[config.mk]
export PLATFORM = asap7
export DESIGN_NAME = complex_as_mul_unit_flat
export DESIGN_NICKNAME = d
export VERILOG_FILES = /design/src/rtl/complex_as_mul_unit_if.sv /design/src/rtl/complex_as_mul_unit.sv /design/src/flat_wrapper.sv
export SDC_FILE = /design/constraint.sdc
export NUM_CORES = 1
export LEC_CHECK = 0
export ABC_AREA = 1
export BUFFER_PORTS_ARGS = -buffer_cell BUFx2_ASAP7_75t_R
export CAP_MARGIN = 10
export CELL_PAD_IN_SITES_DETAIL_PLACEMENT = 0
export CELL_PAD_IN_SITES_GLOBAL_PLACEMENT = 1
export CORE_UTILIZATION = 45
export CORNER = BC
export CTS_CLUSTER_DIAMETER = 10
export DETAILED_ROUTE_END_ITERATION = 8
export PLACE_DENSITY_LB_ADDON = 0.1
export SLEW_MARGIN = 10
export SYNTH_ARGS = -nofsm -noshare
export SYNTH_HDL_FRONTEND = slang
export SYNTH_SLANG_ARGS = --single-unit
[constraint.sdc]
# times in ps, capacitances in fF
create_clock -name clk -period 1150 [get_ports clk]
set_input_delay 172.5 -clock clk [delete_from_list [all_inputs] [get_ports clk]]
set_output_delay 172.5 -clock clk [all_outputs]
set_load 1 [all_outputs]
[src/rtl/complex_as_mul_unit_if.sv]
// complex_as_mul_unit_if: operand/result bus for the complex arithmetic unit.
interface complex_as_mul_unit_if #(parameter int PART_LEN = 8);
    logic [2*PART_LEN-1:0] a;
    logic [2*PART_LEN-1:0] b;
    logic [1:0]            control_sig;
    logic                  in_valid;
    logic [2*PART_LEN-1:0] res;
    logic                  out_valid;
    modport master (output a, b, control_sig, in_valid, input res, out_valid);
    modport slave (input a, b, control_sig, in_valid, output res, out_valid);
endinterface

[src/rtl/complex_as_mul_unit.sv]
// complex_as_mul_unit: registered complex add/sub/multiply, one-cycle latency.
// Define CPLX_SATURATE_EN to clamp each result part instead of wrapping.
module complex_as_mul_unit #(
    parameter int PART_LEN = 8
) (
    input logic clk,
    input logic rstn,
    complex_as_mul_unit_if.slave bus
);
    localparam int P = PART_LEN;
    localparam int W = 2*P+1;
`ifdef CPLX_SATURATE_EN
    localparam bit SAT = 1'b1;
`else
    localparam bit SAT = 1'b0;
`endif
    logic signed [P-1:0] ar, ai, br, bi;
    logic signed [2*P-1:0] ar_x, ai_x, br_x, bi_x;
    logic signed [2*P-1:0] p_rr, p_ii, p_ri, p_ir;
    logic [W-1:0] mul_re, mul_im, sum_re, sum_im;
    logic [P:0] br_n, bi_n, as_re, as_im;
    logic [2*P-1:0] next_res;
    assign ar = bus.a[2*P-1:P];
    assign ai = bus.a[P-1:0];
    assign br = bus.b[2*P-1:P];
    assign bi = bus.b[P-1:0];
    assign ar_x = {{P{ar[P-1]}}, ar};
    assign ai_x = {{P{ai[P-1]}}, ai};
    assign br_x = {{P{br[P-1]}}, br};
    assign bi_x = {{P{bi[P-1]}}, bi};
    assign p_rr = ar_x * br_x;
    assign p_ii = ai_x * bi_x;
    assign p_ri = ar_x * bi_x;
    assign p_ir = ai_x * br_x;
    assign mul_re = {p_rr[2*P-1], p_rr} - {p_ii[2*P-1], p_ii};
    assign mul_im = {p_ri[2*P-1], p_ri} + {p_ir[2*P-1], p_ir};
    // One guard bit keeps -(-2^(P-1)) representable on subtract
    assign br_n = bus.control_sig[0] ? -{br[P-1], br} : {br[P-1], br};
    assign bi_n = bus.control_sig[0] ? -{bi[P-1], bi} : {bi[P-1], bi};
    assign as_re = {ar[P-1], ar} + br_n;
    assign as_im = {ai[P-1], ai} + bi_n;
    assign sum_re = bus.control_sig[1] ? {{P{as_re[P]}}, as_re} : mul_re;
    assign sum_im = bus.control_sig[1] ? {{P{as_im[P]}}, as_im} : mul_im;
    function automatic logic [P-1:0] fit(input logic [W-1:0] v);
        return (SAT && !(&v[W-1:P-1]) && (|v[W-1:P-1]))
            ? (v[W-1] ? {1'b1, {(P-1){1'b0}}} : {1'b0, {(P-1){1'b1}}})
            : v[P-1:0];
    endfunction
    assign next_res = {fit(sum_re), fit(sum_im)};
    always_ff @(posedge clk or negedge rstn) begin
        if (!rstn) begin
            bus.res       <= '0;
            bus.out_valid <= 1'b0;
        end else begin
            bus.out_valid <= bus.in_valid;
            if (bus.in_valid) bus.res <= next_res;
        end
    end
endmodule

[src/flat_wrapper.sv]
// flat-port wrapper written by rule: the top's interface ports become plain ports
module complex_as_mul_unit_flat 
#(
    parameter int PART_LEN = 8
)
  (clk, rstn, bus_a, bus_b, bus_control_sig, bus_in_valid, bus_res, bus_out_valid);
  complex_as_mul_unit_if #(.PART_LEN(PART_LEN)) bus_i ();
  input logic clk;
  input logic rstn;
  input wire logic [$bits(bus_i.a)-1:0] bus_a;
  input wire logic [$bits(bus_i.b)-1:0] bus_b;
  input wire logic [$bits(bus_i.control_sig)-1:0] bus_control_sig;
  input wire logic [$bits(bus_i.in_valid)-1:0] bus_in_valid;
  output wire logic [$bits(bus_i.res)-1:0] bus_res;
  output wire logic [$bits(bus_i.out_valid)-1:0] bus_out_valid;
  assign bus_i.a = bus_a;
  assign bus_i.b = bus_b;
  assign bus_i.control_sig = bus_control_sig;
  assign bus_i.in_valid = bus_in_valid;
  assign bus_res = bus_i.res;
  assign bus_out_valid = bus_i.out_valid;
  complex_as_mul_unit #(.PART_LEN(PART_LEN)) u_core (.clk(clk), .rstn(rstn), .bus(bus_i));
endmodule
[asap7_excerpts/config.mk]
# Excerpt of asap7/config.mk
# The design's config.mk overrides what is set with ?=.
export DONT_USE_CELLS          = *x1p*_ASAP7* *xp*_ASAP7*
export DONT_USE_CELLS          += SDF* ICG*
export IO_PLACER_H             ?= M4
export IO_PLACER_V             ?= M5
export PLACE_DENSITY ?= 0.60
export MIN_ROUTING_LAYER       ?= M2
export MIN_CLK_ROUTING_LAYER   ?= M4
export MAX_ROUTING_LAYER       ?= M7
[asap7_excerpts/tech.lef]
# Excerpt of asap7/lef/asap7_tech_1x_201209.lef
LAYER M1
  TYPE ROUTING ;
  DIRECTION VERTICAL ;
  PITCH 0.036 ;
  WIDTH 0.018 ;
END M1
LAYER M2
  TYPE ROUTING ;
  DIRECTION HORIZONTAL ;
  WIDTH 0.018 ;
  PITCH 0.045 0.036 ;
END M2
LAYER M3
  TYPE ROUTING ;
  DIRECTION VERTICAL ;
  PITCH 0.036 ;
  WIDTH 0.018 ;
END M3
LAYER M4
  TYPE ROUTING ;
  DIRECTION HORIZONTAL ;
  PITCH 0.048 ;
  WIDTH 0.024 ;
END M4
LAYER M5
  TYPE ROUTING ;
  DIRECTION VERTICAL ;
  PITCH 0.048 ;
  WIDTH 0.024 ;
END M5
LAYER M6
  TYPE ROUTING ;
  DIRECTION HORIZONTAL ;
  PITCH 0.064 ;
  WIDTH 0.032 ;
END M6
LAYER M7
  TYPE ROUTING ;
  DIRECTION VERTICAL ;
  PITCH 0.064 ;
  WIDTH 0.032 ;
  TYPE ROUTING ;
  DIRECTION VERTICAL ;
END M7
# Excerpt of asap7/lef/asap7sc7p5t_28_R_1x_220121a.lef
SITE asap7sc7p5t
  CLASS CORE ;
  SIZE 0.054 BY 0.270 ;
END asap7sc7p5t
[asap7_excerpts/setRC.tcl]
# Excerpt of asap7/setRC.tcl
# kohm/um and fF/um, for estimates until the routed wires are extracted.
set_layer_rc -layer M2 -resistance 4.62311E-02 -capacitance 1.84542E-01
set_layer_rc -layer M3 -resistance 3.63251E-02 -capacitance 1.53955E-01
set_layer_rc -layer M4 -resistance 2.03083E-02 -capacitance 1.89434E-01
set_layer_rc -layer M5 -resistance 1.93005E-02 -capacitance 1.71593E-01
set_layer_rc -layer M6 -resistance 1.18619E-02 -capacitance 1.76146E-01
set_layer_rc -layer M7 -resistance 1.25311E-02 -capacitance 1.47030E-01
set_wire_rc -signal -resistance 3.23151E-02 -capacitance 1.73323E-01
set_wire_rc -clock -resistance 5.13971E-02 -capacitance 1.44549E-01
[asap7_excerpts/cells.lib]
/* An excerpt, not the whole library; the values are those that the flow read. Cells: for some kinds
   of gate, the type with the most total area after synthesis of the first run. Some cells of the
   worst setup path after layout of the first run are included. Some of that path's arcs have their
   delay table, in full. Where several tables fit an arc's edges, the slowest sets its delay; tables
   that set no delay on this path are left out. Units and nominal conditions, the same in each file,
   are given once. Other cells, attributes and tables are omitted. */
/* asap7/lib/NLDM/asap7sc7p5t_OA_RVT_FF_nldm_211120.lib.gz */
library (asap7sc7p5t_OA_RVT_FF_nldm_211120) {
  delay_model : table_lookup;
  capacitive_load_unit (1,ff);
  leakage_power_unit : "1pW";
  time_unit : "1ps";
  voltage_unit : "1V";
  nom_temperature : 0;
  nom_voltage : 0.77;
  operating_conditions (PVT_0P77V_0C) {
    process : 1;
    temperature : 0;
    voltage : 0.77;
  }
  lu_table_template (delay_template_7x7_x1) {
    variable_1 : input_net_transition;
    variable_2 : total_output_net_capacitance;
  }
  cell (OAI22x1_ASAP7_75t_R) {
    area : 0.1458;
    pin (Y) {
      direction : output;
      function : "(!A1 * !A2) + (!B1 * !B2)";
      timing () {
        related_pin : "A2";
        timing_sense : negative_unate;
        timing_type : combinational;
        when : "(!A1 * B1 * !B2)";
        cell_rise (delay_template_7x7_x1) {
          index_1 ("5, 10, 20, 40, 80, 160, 320");
          index_2 ("0.72, 1.44, 2.88, 5.76, 11.52, 23.04, 46.08");
          values ( \
            "7.37421, 9.38994, 13.2376, 20.7513, 35.47, 64.6304, 122.882", \
            "8.87031, 10.8412, 14.685, 22.2502, 36.9706, 66.1247, 124.354", \
            "11.1002, 13.6362, 17.8157, 25.283, 40.0352, 69.1907, 127.429", \
            "14.253, 17.5424, 22.951, 31.5837, 46.4873, 75.6127, 133.583", \
            "18.7911, 22.9793, 29.9468, 41.3655, 59.1375, 88.2907, 146.204", \
            "25.7618, 30.9559, 39.7379, 54.5171, 77.4222, 113.722, 172.232", \
            "36.1293, 42.7219, 54.0569, 72.8245, 103.007, 149.811, 223.638" \
          );
        }
      }
    }
    pin (A1) {
      direction : input;
      capacitance : 1.19764;
    }
    pin (A2) {
      direction : input;
      capacitance : 1.33519;
    }
    pin (B1) {
      direction : input;
      capacitance : 1.10439;
    }
    pin (B2) {
      direction : input;
      capacitance : 1.24926;
    }
  }
}
/* asap7/lib/NLDM/asap7sc7p5t_SIMPLE_RVT_FF_nldm_211120.lib.gz */
library (asap7sc7p5t_SIMPLE_RVT_FF_nldm_250407) {
  lu_table_template (delay_template_7x7) {
    variable_1 : input_net_transition;
    variable_2 : total_output_net_capacitance;
  }
  cell (FAx1_ASAP7_75t_R) {
    area : 0.20412;
    cell_leakage_power : 145.43;
    leakage_power () {
      value : 145.43;
    }
    pin (CON) {
      direction : output;
      function : "(!A * !B) + (!A * !CI) + (!B * !CI)";
    }
    pin (SN) {
      direction : output;
      function : "(A * B * !CI) + (A * !B * CI) + (!A * B * CI) + (!A * !B * !CI)";
      timing () {
        related_pin : "CI";
        timing_sense : non_unate;
        timing_type : combinational;
        cell_fall (delay_template_7x7) {
          index_1 ("5, 10, 20, 40, 80, 160, 320");
          index_2 ("0.72, 1.44, 2.88, 5.76, 11.52, 23.04, 46.08");
          values ( \
            "26.2513, 35.3848, 53.402, 89.0951, 160.297, 302.656, 587.313", \
            "27.638, 36.8233, 54.9027, 90.6886, 161.961, 304.28, 588.675", \
            "30.5261, 39.8049, 57.9584, 93.8075, 165.103, 307.413, 591.867", \
            "35.7476, 45.6047, 64.1416, 100.149, 171.524, 313.858, 598.42", \
            "43.4081, 54.8763, 75.4232, 112.767, 184.471, 326.955, 611.678", \
            "54.2142, 67.8727, 92.079, 134.595, 209.984, 353.174, 637.708", \
            "69.7499, 86.1384, 115.123, 165.58, 252.409, 404.132, 690.442" \
          );
        }
      }
    }
    pin (A) {
      direction : input;
      capacitance : 2.04328;
    }
    pin (B) {
      direction : input;
      capacitance : 2.24198;
    }
    pin (CI) {
      direction : input;
      capacitance : 1.65129;
    }
  }
  cell (NAND2x1_ASAP7_75t_R) {
    area : 0.08748;
    cell_leakage_power : 73.0228;
    leakage_power () {
      value : 73.0228;
    }
    pin (Y) {
      direction : output;
      function : "(!A) + (!B)";
    }
    pin (A) {
      direction : input;
      capacitance : 1.07898;
    }
    pin (B) {
      direction : input;
      capacitance : 1.08055;
    }
  }
  cell (XOR2x2_ASAP7_75t_R) {
    area : 0.16038;
    cell_leakage_power : 157.72;
    leakage_power () {
      value : 157.72;
    }
    pin (Y) {
      direction : output;
      function : "(A * !B) + (!A * B)";
      timing () {
        related_pin : "B";
        timing_sense : non_unate;
        timing_type : combinational;
        cell_fall (delay_template_7x7) {
          index_1 ("5, 10, 20, 40, 80, 160, 320");
          index_2 ("1.44, 2.88, 5.76, 11.52, 23.04, 46.08, 92.16");
          values ( \
            "18.7684, 21.3454, 25.5791, 32.9361, 46.6419, 73.5055, 127.005", \
            "19.9638, 22.5394, 26.7768, 34.1398, 47.8468, 74.709, 128.215", \
            "22.293, 24.8665, 29.104, 36.4621, 50.1821, 77.0281, 130.538", \
            "26.215, 28.8467, 33.1533, 40.5727, 54.3173, 81.2004, 134.706", \
            "32.0822, 34.8474, 39.2838, 46.8419, 60.6801, 87.5854, 141.105", \
            "40.8643, 43.8479, 48.5042, 56.2633, 70.2208, 97.1453, 150.751", \
            "54.2014, 57.4921, 62.5937, 70.7328, 84.9856, 111.965, 165.488" \
          );
        }
      }
    }
    pin (A) {
      direction : input;
      capacitance : 0.995826;
    }
    pin (B) {
      direction : input;
      capacitance : 1.08174;
    }
  }
}
/* asap7/lib/NLDM/asap7sc7p5t_SEQ_RVT_FF_nldm_220123.lib */
library (asap7sc7p5t_SEQ_RVT_FF_nldm_220123) {
  cell (DFFASRHQNx1_ASAP7_75t_R) {
    area : 0.37908;
    leakage_power () {
      value : 190.671;
    }
    pin (QN) {
      direction : output;
      function : "IQN";
    }
    pin (CLK) {
      direction : input;
      capacitance : 0.503152;
    }
    pin (D) {
      direction : input;
      capacitance : 0.623429;
    }
    pin (RESETN) {
      direction : input;
      capacitance : 0.802909;
    }
    pin (SETN) {
      direction : input;
      capacitance : 1.16446;
    }
    ff (IQN,IQNN) {
      clear : "!SETN";
      clocked_on : "CLK";
      next_state : "!D";
      preset : "!RESETN";
    }
  }
}
## Use of the excerpt's cells after synthesis of the first run

Instances and area:

| cell | count | total area (um^2) |
|---|---|---|
| XOR2x2 | 96 | 15.396 |
| FAx1 | 71 | 14.493 |
| NAND2x1 | 114 | 9.973 |
| DFFASRHQNx1 | 17 | 6.444 |
| OAI22x1 | 6 | 0.875 |
| other types (33) | 450 | 41.174 |
| all cells | 754 | 88.355 |

## Worst setup path after layout of the first run, arc by arc

Loads are pin plus wire capacitance. Wire resistance can move a delay away from a plain table lookup.

| launch | value |
|---|---|
| kind | in2reg |
| input arrival | 172.5 ps |

Arc by arc:

| cell | pins | edge in and out | input wire delay (ps) | input slew (ps) | load capacitance (fF) | arc delay (ps) | output arrival (ps) |
|---|---|---|---|---|---|---|---|
| BUFx2 | A to Y | rise to rise | 0.0 | 0.1 | 17.69 | 30.6 | 203.2 |
| AND2x2 | B to Y | rise to rise | 4.0 | 61.4 | 2.32 | 26.1 | 233.3 |
| FAx1 | A to SN | rise to fall | 0.2 | 12.4 | 2.30 | 48.3 | 281.9 |
| FAx1 | B to SN | fall to fall | 0.1 | 49.0 | 2.58 | 61.8 | 343.9 |
| FAx1 | B to CON | fall to rise | 0.3 | 54.5 | 1.00 | 29.1 | 373.2 |
| FAx1 | CON to SN | rise to fall | 0.0 | 36.2 | 0.75 | 13.5 | 386.7 |
| INVx1 | A to Y | fall to rise | 0.0 | 23.9 | 1.69 | 13.1 | 399.8 |
| FAx1 | CI to SN | rise to fall | 0.1 | 16.3 | 0.83 | 30.8 | 430.7 |
| INVx1 | A to Y | fall to rise | 0.1 | 24.7 | 2.27 | 15.2 | 446.0 |
| FAx1 | B to SN | rise to fall | 0.1 | 19.6 | 1.97 | 45.6 | 491.7 |
| FAx1 | CI to SN | fall to rise | 0.2 | 44.1 | 1.85 | 49.3 | 541.3 |
| INVx1 | A to Y | rise to fall | 0.1 | 48.1 | 1.63 | 14.5 | 555.9 |
| AO22x1 | B1 to Y | fall to fall | 0.1 | 18.6 | 1.38 | 24.1 | 580.0 |
| OAI22x1 | A2 to Y | fall to rise | 0.1 | 12.5 | 2.28 | 13.8 | 593.9 |
| XOR2x2 | B to Y | rise to fall | 0.1 | 28.3 | 1.48 | 23.9 | 618.0 |
| NAND3x1 | A to Y | fall to rise | 0.1 | 8.9 | 2.63 | 13.8 | 631.9 |
| NAND2x1 | B to Y | rise to fall | 0.2 | 25.7 | 1.13 | 9.5 | 641.5 |
| AOI21x1 | A2 to Y | fall to rise | 0.1 | 12.2 | 1.17 | 10.4 | 652.0 |
| NAND2x1 | B to Y | rise to fall | 0.1 | 19.9 | 1.18 | 9.0 | 661.1 |
| AOI21x1 | A2 to Y | fall to rise | 0.1 | 11.5 | 0.75 | 9.1 | 670.3 |

| at the end point | value |
|---|---|
| arrival | 670.4 ps |
| data required time | 1,175.2 ps |
| path slack | 504.8 ps |

==> impl_metrics.json, run 1 <==
{
  "outcome": "completed",
  "cellLeakagePower_nw": 64.7,
  "power_density_mw_per_mm2": 5680,
  "clockBufferDepth": 2,
  "synth_top_cell_area_share": 0.174,
  "cp-start-kind": "input port",
  "p_switching_mw": 0.246,
  "dp_slack_ps": 461,
  "synth_flop_cell": "DFFASRHQNx1",
  "cp.depth": 19,
  "htree_levels": 1,
  "fin_worst_hold_slack_ps": 38.0,
  "placementRows": 51,
  "worstSetupStartpoint": "bus_b[1]",
  "r2r_cells": 3,
  "clkPwrFrac": 0.028,
  "die_width_um": 16.0,
  "period_needed_ps": 645,
  "cap_violations": 0,
  "ys_seq_area_frac": 0.0729,
  "path_cells": "BUFx2 -> AND2x2 -> FAx1 -> FAx1 -> FAx1 -> INVx1 -> FAx1 -> INVx1 -> FAx1 -> FAx1 -> INVx1 -> AO22x1 -> OAI22x1 -> XOR2x2 -> NAND3x1 -> NAND2x1 -> AOI21x1 -> NAND2x1 -> AOI21x1",
  "cts_hold_buf": 0,
  "wire_per_inst_um": 2.09,
  "synth-seq-cells": 17,
  "ir_drop_mv": 2.40,
  "cts_resized": 0,
  "drive_gt1_frac": 0.375,
  "critPathCaptureType": "flip-flop",
  "dp_hpwl_mm": 1.55,
  "r2r_end": "u_core.bus.res[15]$_DFFE_PN0P_",
  "num_vias": 5753,
  "criticalPathCategory": "input port to flip-flop",
  "synth-adder-area-share": 0.167,
  "grt_max_degree": 22,
  "area_delta_synth_final_pct": 4.62,
  "cts_made_buffers": 3,
  "fin_tns_setup_ps": 0,
  "die_area_um2": 256,
  "rsz0062_at_grt": "false",
  "async_flop_share": 1.00,
  "synthTopCellsByArea": "XOR2x2 (17%), FAx1 (16%), NAND2x1 (11%)",
  "numPortBuffers": 53,
  "maxSlewViolCount": 0,
  "critPathTopFamily": "adder cells",
  "clk_pin_slew_ps": 16,
  "clk_latency_ps": 39,
  "reg2reg_slack_ps": 1064,
  "synth_area_um2": 88.4,
  "synth.largest_area_cell": "XOR2x2",
  "start_util": 0.459,
  "post_synth_xor_area_fraction": 0.252,
  "nets": 893,
  "reg2reg_from": "u_core.bus.res[15]$_DFFE_PN0P_",
  "worst_slew_pin_slew_ps": 103,
  "critPathMostFrequentCell": "FAx1",
  "dieHeight_um": 16.0,
  "synth_comb_area_leader": "simple AND/OR/NAND/NOR gates",
  "critPathCapture": "u_core.bus.res[7]$_DFFE_PN0P_",
  "crit_buf_inv": 4,
  "grt_pass1_vias": 5659,
  "synth_cell_types": 38,
  "antennaDiodeCount": 0,
  "post-cts-setup-buffers": 0,
  "grt_pass1_wl_mm": 2.97,
  "drt-initial-drc-count": 117,
  "pin_count": 54,
  "synth-compound-area-share": 0.136,
  "overflow": 0,
  "routed_wl_mm": 1.85,
  "yosysWarningCount": 1,
  "cp.arrival_ps": 670,
  "clock_skew_ps": 0,
  "syn_area_per_cell_um2": 0.117,
  "setup_violations": 0,
  "min_path_cells": 1,
  "synthSimpleGateAreaFrac": 0.273,
  "ant_nets": 0,
  "finalCritPeriodShare": 0.561,
  "hp-class": "flip-flop to flip-flop",
  "cts_tree": "done",
  "maxSlewHeadroom": 0.677,
  "drcViolationCount": 0,
  "synth_common_cells": "NAND2x1 (114), INVx1 (105), XOR2x2 (96), AND2x2 (71), FAx1 (71)",
  "grt_use_total": 0.0898,
  "p_seq_frac": 0.070,
  "vias_per_cell": 6.49,
  "setup_ws_ps": 505,
  "cts.sinks": 17,
  "worstPathMaxFanout": 18,
  "crit_path_top_delay_cell": "FAx1",
  "dr.pass1.iters": 4,
  "synth_cells": 754,
  "hold_viol_final": 0,
  "core_region_area_um2": 193,
  "gp_congestion": 0.566,
  "post-synth-top-count-cell": "NAND2x1",
  "combPwrFrac": 0.901,
  "crit_path_max_incr_delay_ps": 62,
  "critical_path_required_ps": 1175,
  "p_sw_frac": 0.469,
  "max_freq_ghz": 1.55,
  "p_int_mw": 0.279,
  "cts-root-buf": "BUFx4"
}
power by group through the flow:
stage	combinational, mW	sequential (mW)	clock (mW)
6_report	0.473	0.0369	0.0149
5_1_grt	0.495	0.0374	0.0157
4_1_cts	0.477	0.0370	0.0153
3_5_place_dp	0.477	0.0376	0
3_3_place_gp	0.475	0.0375	0
2_1_floorplan	0.432	0.0370	0
cell families after synthesis:
kind of cell               after synthesis
xor gates and xnor gates               138
AOI/OAI and AO/OA                      109
buffers and inverters                  152
and+or+nand+nor                        264
other                                    1
DFF                                     17
adders and majority gates               73
worst register-to-register path, delay by kind of cell (launching register included):
family	cells	stage delay [ps]
flops	1	40
compound gates	1	12
buf+inv	1	12
simple gates	1	11
worst min path at each step:
stage,from,endpoint,slack (ps)
after floorplan,u_core.bus.res[11]$_DFFE_PN0P_,u_core.bus.res[11]$_DFFE_PN0P_,37
after global placement,u_core.bus.res[4]$_DFFE_PN0P_,u_core.bus.res[4]$_DFFE_PN0P_,38
after detailed placement,u_core.bus.res[4]$_DFFE_PN0P_,u_core.bus.res[4]$_DFFE_PN0P_,38
after CTS,u_core.bus.res[4]$_DFFE_PN0P_,u_core.bus.res[4]$_DFFE_PN0P_,38
after global routing,u_core.bus.res[4]$_DFFE_PN0P_,u_core.bus.res[4]$_DFFE_PN0P_,39
final,u_core.bus.res[4]$_DFFE_PN0P_,u_core.bus.res[4]$_DFFE_PN0P_,38
cell type report:
class / count / area [µm²]
sequential: 17 / 6.44
clock buffer: 3 / 0.306
tap: 102 / 2.97
clock inverter: 1 / 0.0875
timing repair buffer: 53 / 3.86
tie: 17 / 0.744
fill: 1071 / 100
multi-input combinational: 584 / 73.2
inverter: 109 / 4.86
metal layers:
layer / routed length [µm] / global-route usage / up-vias / part of all wire
M1: - / - / 2143 / -
M2: 790 / 0.227 / 3343 / 0.43
M3: 919 / 0.186 / 248 / 0.50
M4: 114 / 0.00771 / 19 / 0.062
M5: 27 / 0.0121 / 0 / 0.015
M6: 0 / 0 / 0 / 0
M7: 0 / 0 / - / 0
per-stage QoR:
stage / std cells / util / cell area (µm²) / power (mW)
2_1_floorplan: 770 / - / 89.1 / 0.469
5_1_grt: 886 / 0.480 / 92.4 / 0.548
4_1_cts: 886 / 0.480 / 92.4 / 0.530
6_report: 886 / 0.480 / 92.4 / 0.525
3_5_place_dp: 882 / 0.478 / 92.0 / 0.514
3_3_place_gp: 882 / 0.478 / 92.0 / 0.513
cells in the final DEF (no fill, tap or decap), types with 3 or more instances in the layout:
| cell type | synthesis | final |
|---|---|---|
| TIEHIx1 | 1 | 17 |
| BUFx4 | 0 | 3 |
| NAND3x1 | 6 | 6 |
| AO22x1 | 4 | 4 |
| INVx1 | 105 | 105 |
| OAI21x1 | 19 | 19 |
| DFFASRHQNx1 | 17 | 17 |
| AO21x1 | 30 | 30 |
| NAND2x2 | 4 | 4 |
| INVx2 | 3 | 3 |
| XOR2x1 | 10 | 10 |
| AND2x2 | 71 | 71 |
| XNOR2x2 | 30 | 30 |
| NOR2x1 | 47 | 47 |
| FAx1 | 71 | 71 |
| AND3x1 | 6 | 6 |
| OAI22x1 | 6 | 6 |
| AOI21x1 | 24 | 24 |
| AOI22x1 | 5 | 5 |
| NAND2x1 | 114 | 114 |
| OA21x2 | 17 | 17 |
| OR2x2 | 8 | 8 |
| BUFx2 | 18 | 53 |
| XOR2x2 | 96 | 96 |
state kept, by name (all words and copies together), names as in the netlist:
name	flops
u_core.bus.out_valid	1
u_core.bus.res	16
(Power assumes the default switching activity.)
==> inputs of run 2 (changes only) <==
clock period = 650 ps   (was 1150 ps; I/O delays follow)
==> run 2 against run 1 <==
Effect of this change: sequential power is 77% higher; first-iteration DRC count is 23% higher; clock power is 83% higher; clock-buffer cell count stayed put; setup slack worse by 430 ps; combinational power is 78% higher; largest power group unchanged; sequential share of layout area is 0.059 points lower; die area stayed put; clock skew stayed put; critical path depth is 1 higher; core utilization is 0.41 points higher.
==> impl_metrics.json, run 2 (same netlist as run 1, synthesis figures left out) <==
{
  "crit_path_top_delay_cell": "FAx1",
  "cellLeakagePower_nw": 65.3,
  "maxSlewHeadroom": 0.654,
  "cts_made_buffers": 3,
  "vias_per_cell": 6.61,
  "fin_area_um2": 93.2,
  "routed_wl_mm": 1.89,
  "crit_path_max_incr_delay_ps": 52,
  "clock_skew_ps": 0,
  "worst_slew_pin_slew_ps": 111,
  "htree_levels": 1,
  "outcome": "completed",
  "gp_congestion": 0.576,
  "cp.arrival_ps": 599,
  "max_freq_ghz": 1.75,
  "nets": 902,
  "r2r_end": "u_core.bus.res[15]$_DFFE_PN0P_",
  "numPortBuffers": 53,
  "worstSetupStartpoint": "bus_a[0]",
  "grt_use_total": 0.0906,
  "hold_end": "u_core.bus.res[4]$_DFFE_PN0P_",
  "dr.pass1.iters": 2,
  "largest_reg_flops": 16,
  "instances_no_fill": 895,
  "ir_drop_mv": 2.71,
  "area_delta_synth_final_pct": 5.51,
  "final_cell_mix": "NAND2x1 (114), INVx1 (105), XOR2x2 (96)",
  "clockBufferDepth": 2,
  "drcViolationCount": 0,
  "hp-class": "flip-flop to flip-flop",
  "top_regs": "u_core.bus.res: 16 flops, u_core.bus.out_valid: 1 flops",
  "clk_latency_ps": 40,
  "grt_pass1_vias": 5793,
  "critPathCaptureType": "flip-flop",
  "cts_hold_buf": 0,
  "pin_count": 54,
  "post-cts-setup-buffers": 0,
  "core_region_area_um2": 193,
  "placedInstanceArea_um2": 92.8,
  "worstPathMaxFanout": 16,
  "hold_viol_final": 0,
  "cts_tree": "done",
  "path_cells": "BUFx2 -> NAND2x1 -> FAx1 -> AND2x2 -> FAx1 -> XOR2x2 -> FAx1 -> INVx1 -> FAx1 -> INVx1 -> FAx1 -> AOI21x1 -> INVx1 -> AO22x1 -> XNOR2x2 -> XOR2x2 -> INVx1 -> AOI21x1 -> NAND2x1 -> AOI21x1",
  "grt_pass1_wl_mm": 3.01,
  "period_needed_ps": 572,
  "die_area_um2": 256,
  "antennaDiodeCount": 0,
  "die_width_um": 16.0,
  "cts.sinks": 17,
  "critPathMostFrequentCell": "FAx1",
  "cts-root-buf": "BUFx4",
  "ant_nets": 0,
  "cap_violations": 0,
  "placementRows": 51,
  "cts_resized": 0,
  "cp-start-kind": "input port",
  "reg2reg_slack_ps": 563,
  "drt-initial-drc-count": 144,
  "min_path_cells": 1,
  "criticalPathCategory": "input port to flip-flop",
  "dp_cells": 891,
  "fin_worst_hold_slack_ps": 38.2,
  "grt_max_degree": 20,
  "hold_start": "u_core.bus.res[4]$_DFFE_PN0P_",
  "num_vias": 5913,
  "fin_util": 0.484,
  "fin_tns_setup_ps": 0,
  "start_util": 0.459,
  "rsz0062_at_grt": "false",
  "maxSlewViolCount": 0,
  "dieHeight_um": 16.0,
  "regMostFlops": "u_core.bus.res",
  "clk_pin_slew_ps": 16,
  "overflow": 0,
  "final_common_cell": "NAND2x1",
  "dp_hpwl_mm": 1.60,
  "setup_violations": 0,
  "wire_per_inst_um": 2.11,
  "r2r_cells": 3,
  "finalCritPeriodShare": 0.880,
  "reg2reg_from": "u_core.bus.res[15]$_DFFE_PN0P_",
  "drive_gt1_frac": 0.382,
  "critical_path_required_ps": 678,
  "power_density_mw_per_mm2": 10000
}
[run 2: changes by cell type in the layout (fill, tap and decap cells not counted)]
cell,before,now
BUFx3,0,9
[run 2: how the worst max path moves through the flow]
stage                                endpoint  slack, ps  cells past startpoint
2_1_floorplan   u_core.bus.res[7]$_DFFE_PN0P_         73                     20
3_3_place_gp   u_core.bus.res[15]$_DFFE_PN0P_         40                     20
3_5_place_dp   u_core.bus.res[15]$_DFFE_PN0P_         37                     20
4_1_cts        u_core.bus.res[15]$_DFFE_PN0P_         79                     20
5_1_grt        u_core.bus.res[15]$_DFFE_PN0P_         55                     20
6_report       u_core.bus.res[15]$_DFFE_PN0P_         78                     20
[run 2: final cells by class]
class / instances / area, µm²
tap: 102 / 2.97
sequential: 17 / 6.44
fill: 1119 / 99.4
inverter: 109 / 4.86
timing repair buffer: 62 / 4.65
clock buffer: 3 / 0.306
tie: 17 / 0.744
multi-input combinational: 584 / 73.2
clock inverter: 1 / 0.0875
[run 2: power by group]
group / total (mW) / leakage, nW / switching, mW / internal (mW)
Clock: 0.0272 / 0.294 / 0.0151 / 0.0121
Combinational: 0.840 / 63.0 / 0.410 / 0.430
Sequential: 0.0653 / 2.02 / 0.00752 / 0.0578
Total: 0.933 / 65.3 / 0.433 / 0.499
[run 2: critical path, delay by kind of cell]
kind                       cells  cell delay [ps]
buffers and inverters          5               77
and+or+nand+nor                3               69
xor gates and xnor gates       3               86
adders and majority gates      5              216
AOI/OAI and AO/OA              4               48
[run 2: metrics by stage]
step	setup WS (ps)	power (mW)
2_1_floorplan	73.0	0.829
3_3_place_gp	39.8	0.909
3_5_place_dp	36.9	0.913
4_1_cts	78.9	0.940
5_1_grt	54.6	0.975
6_report	78.1	0.933
[run 2: per-layer routing]
metal  wire, µm  share of wire  track usage
M7            0              0            0
M6            0              0            0
M5           27          0.014       0.0118
M4          106          0.056      0.00922
M3          936           0.49        0.186
M2          821           0.43        0.230
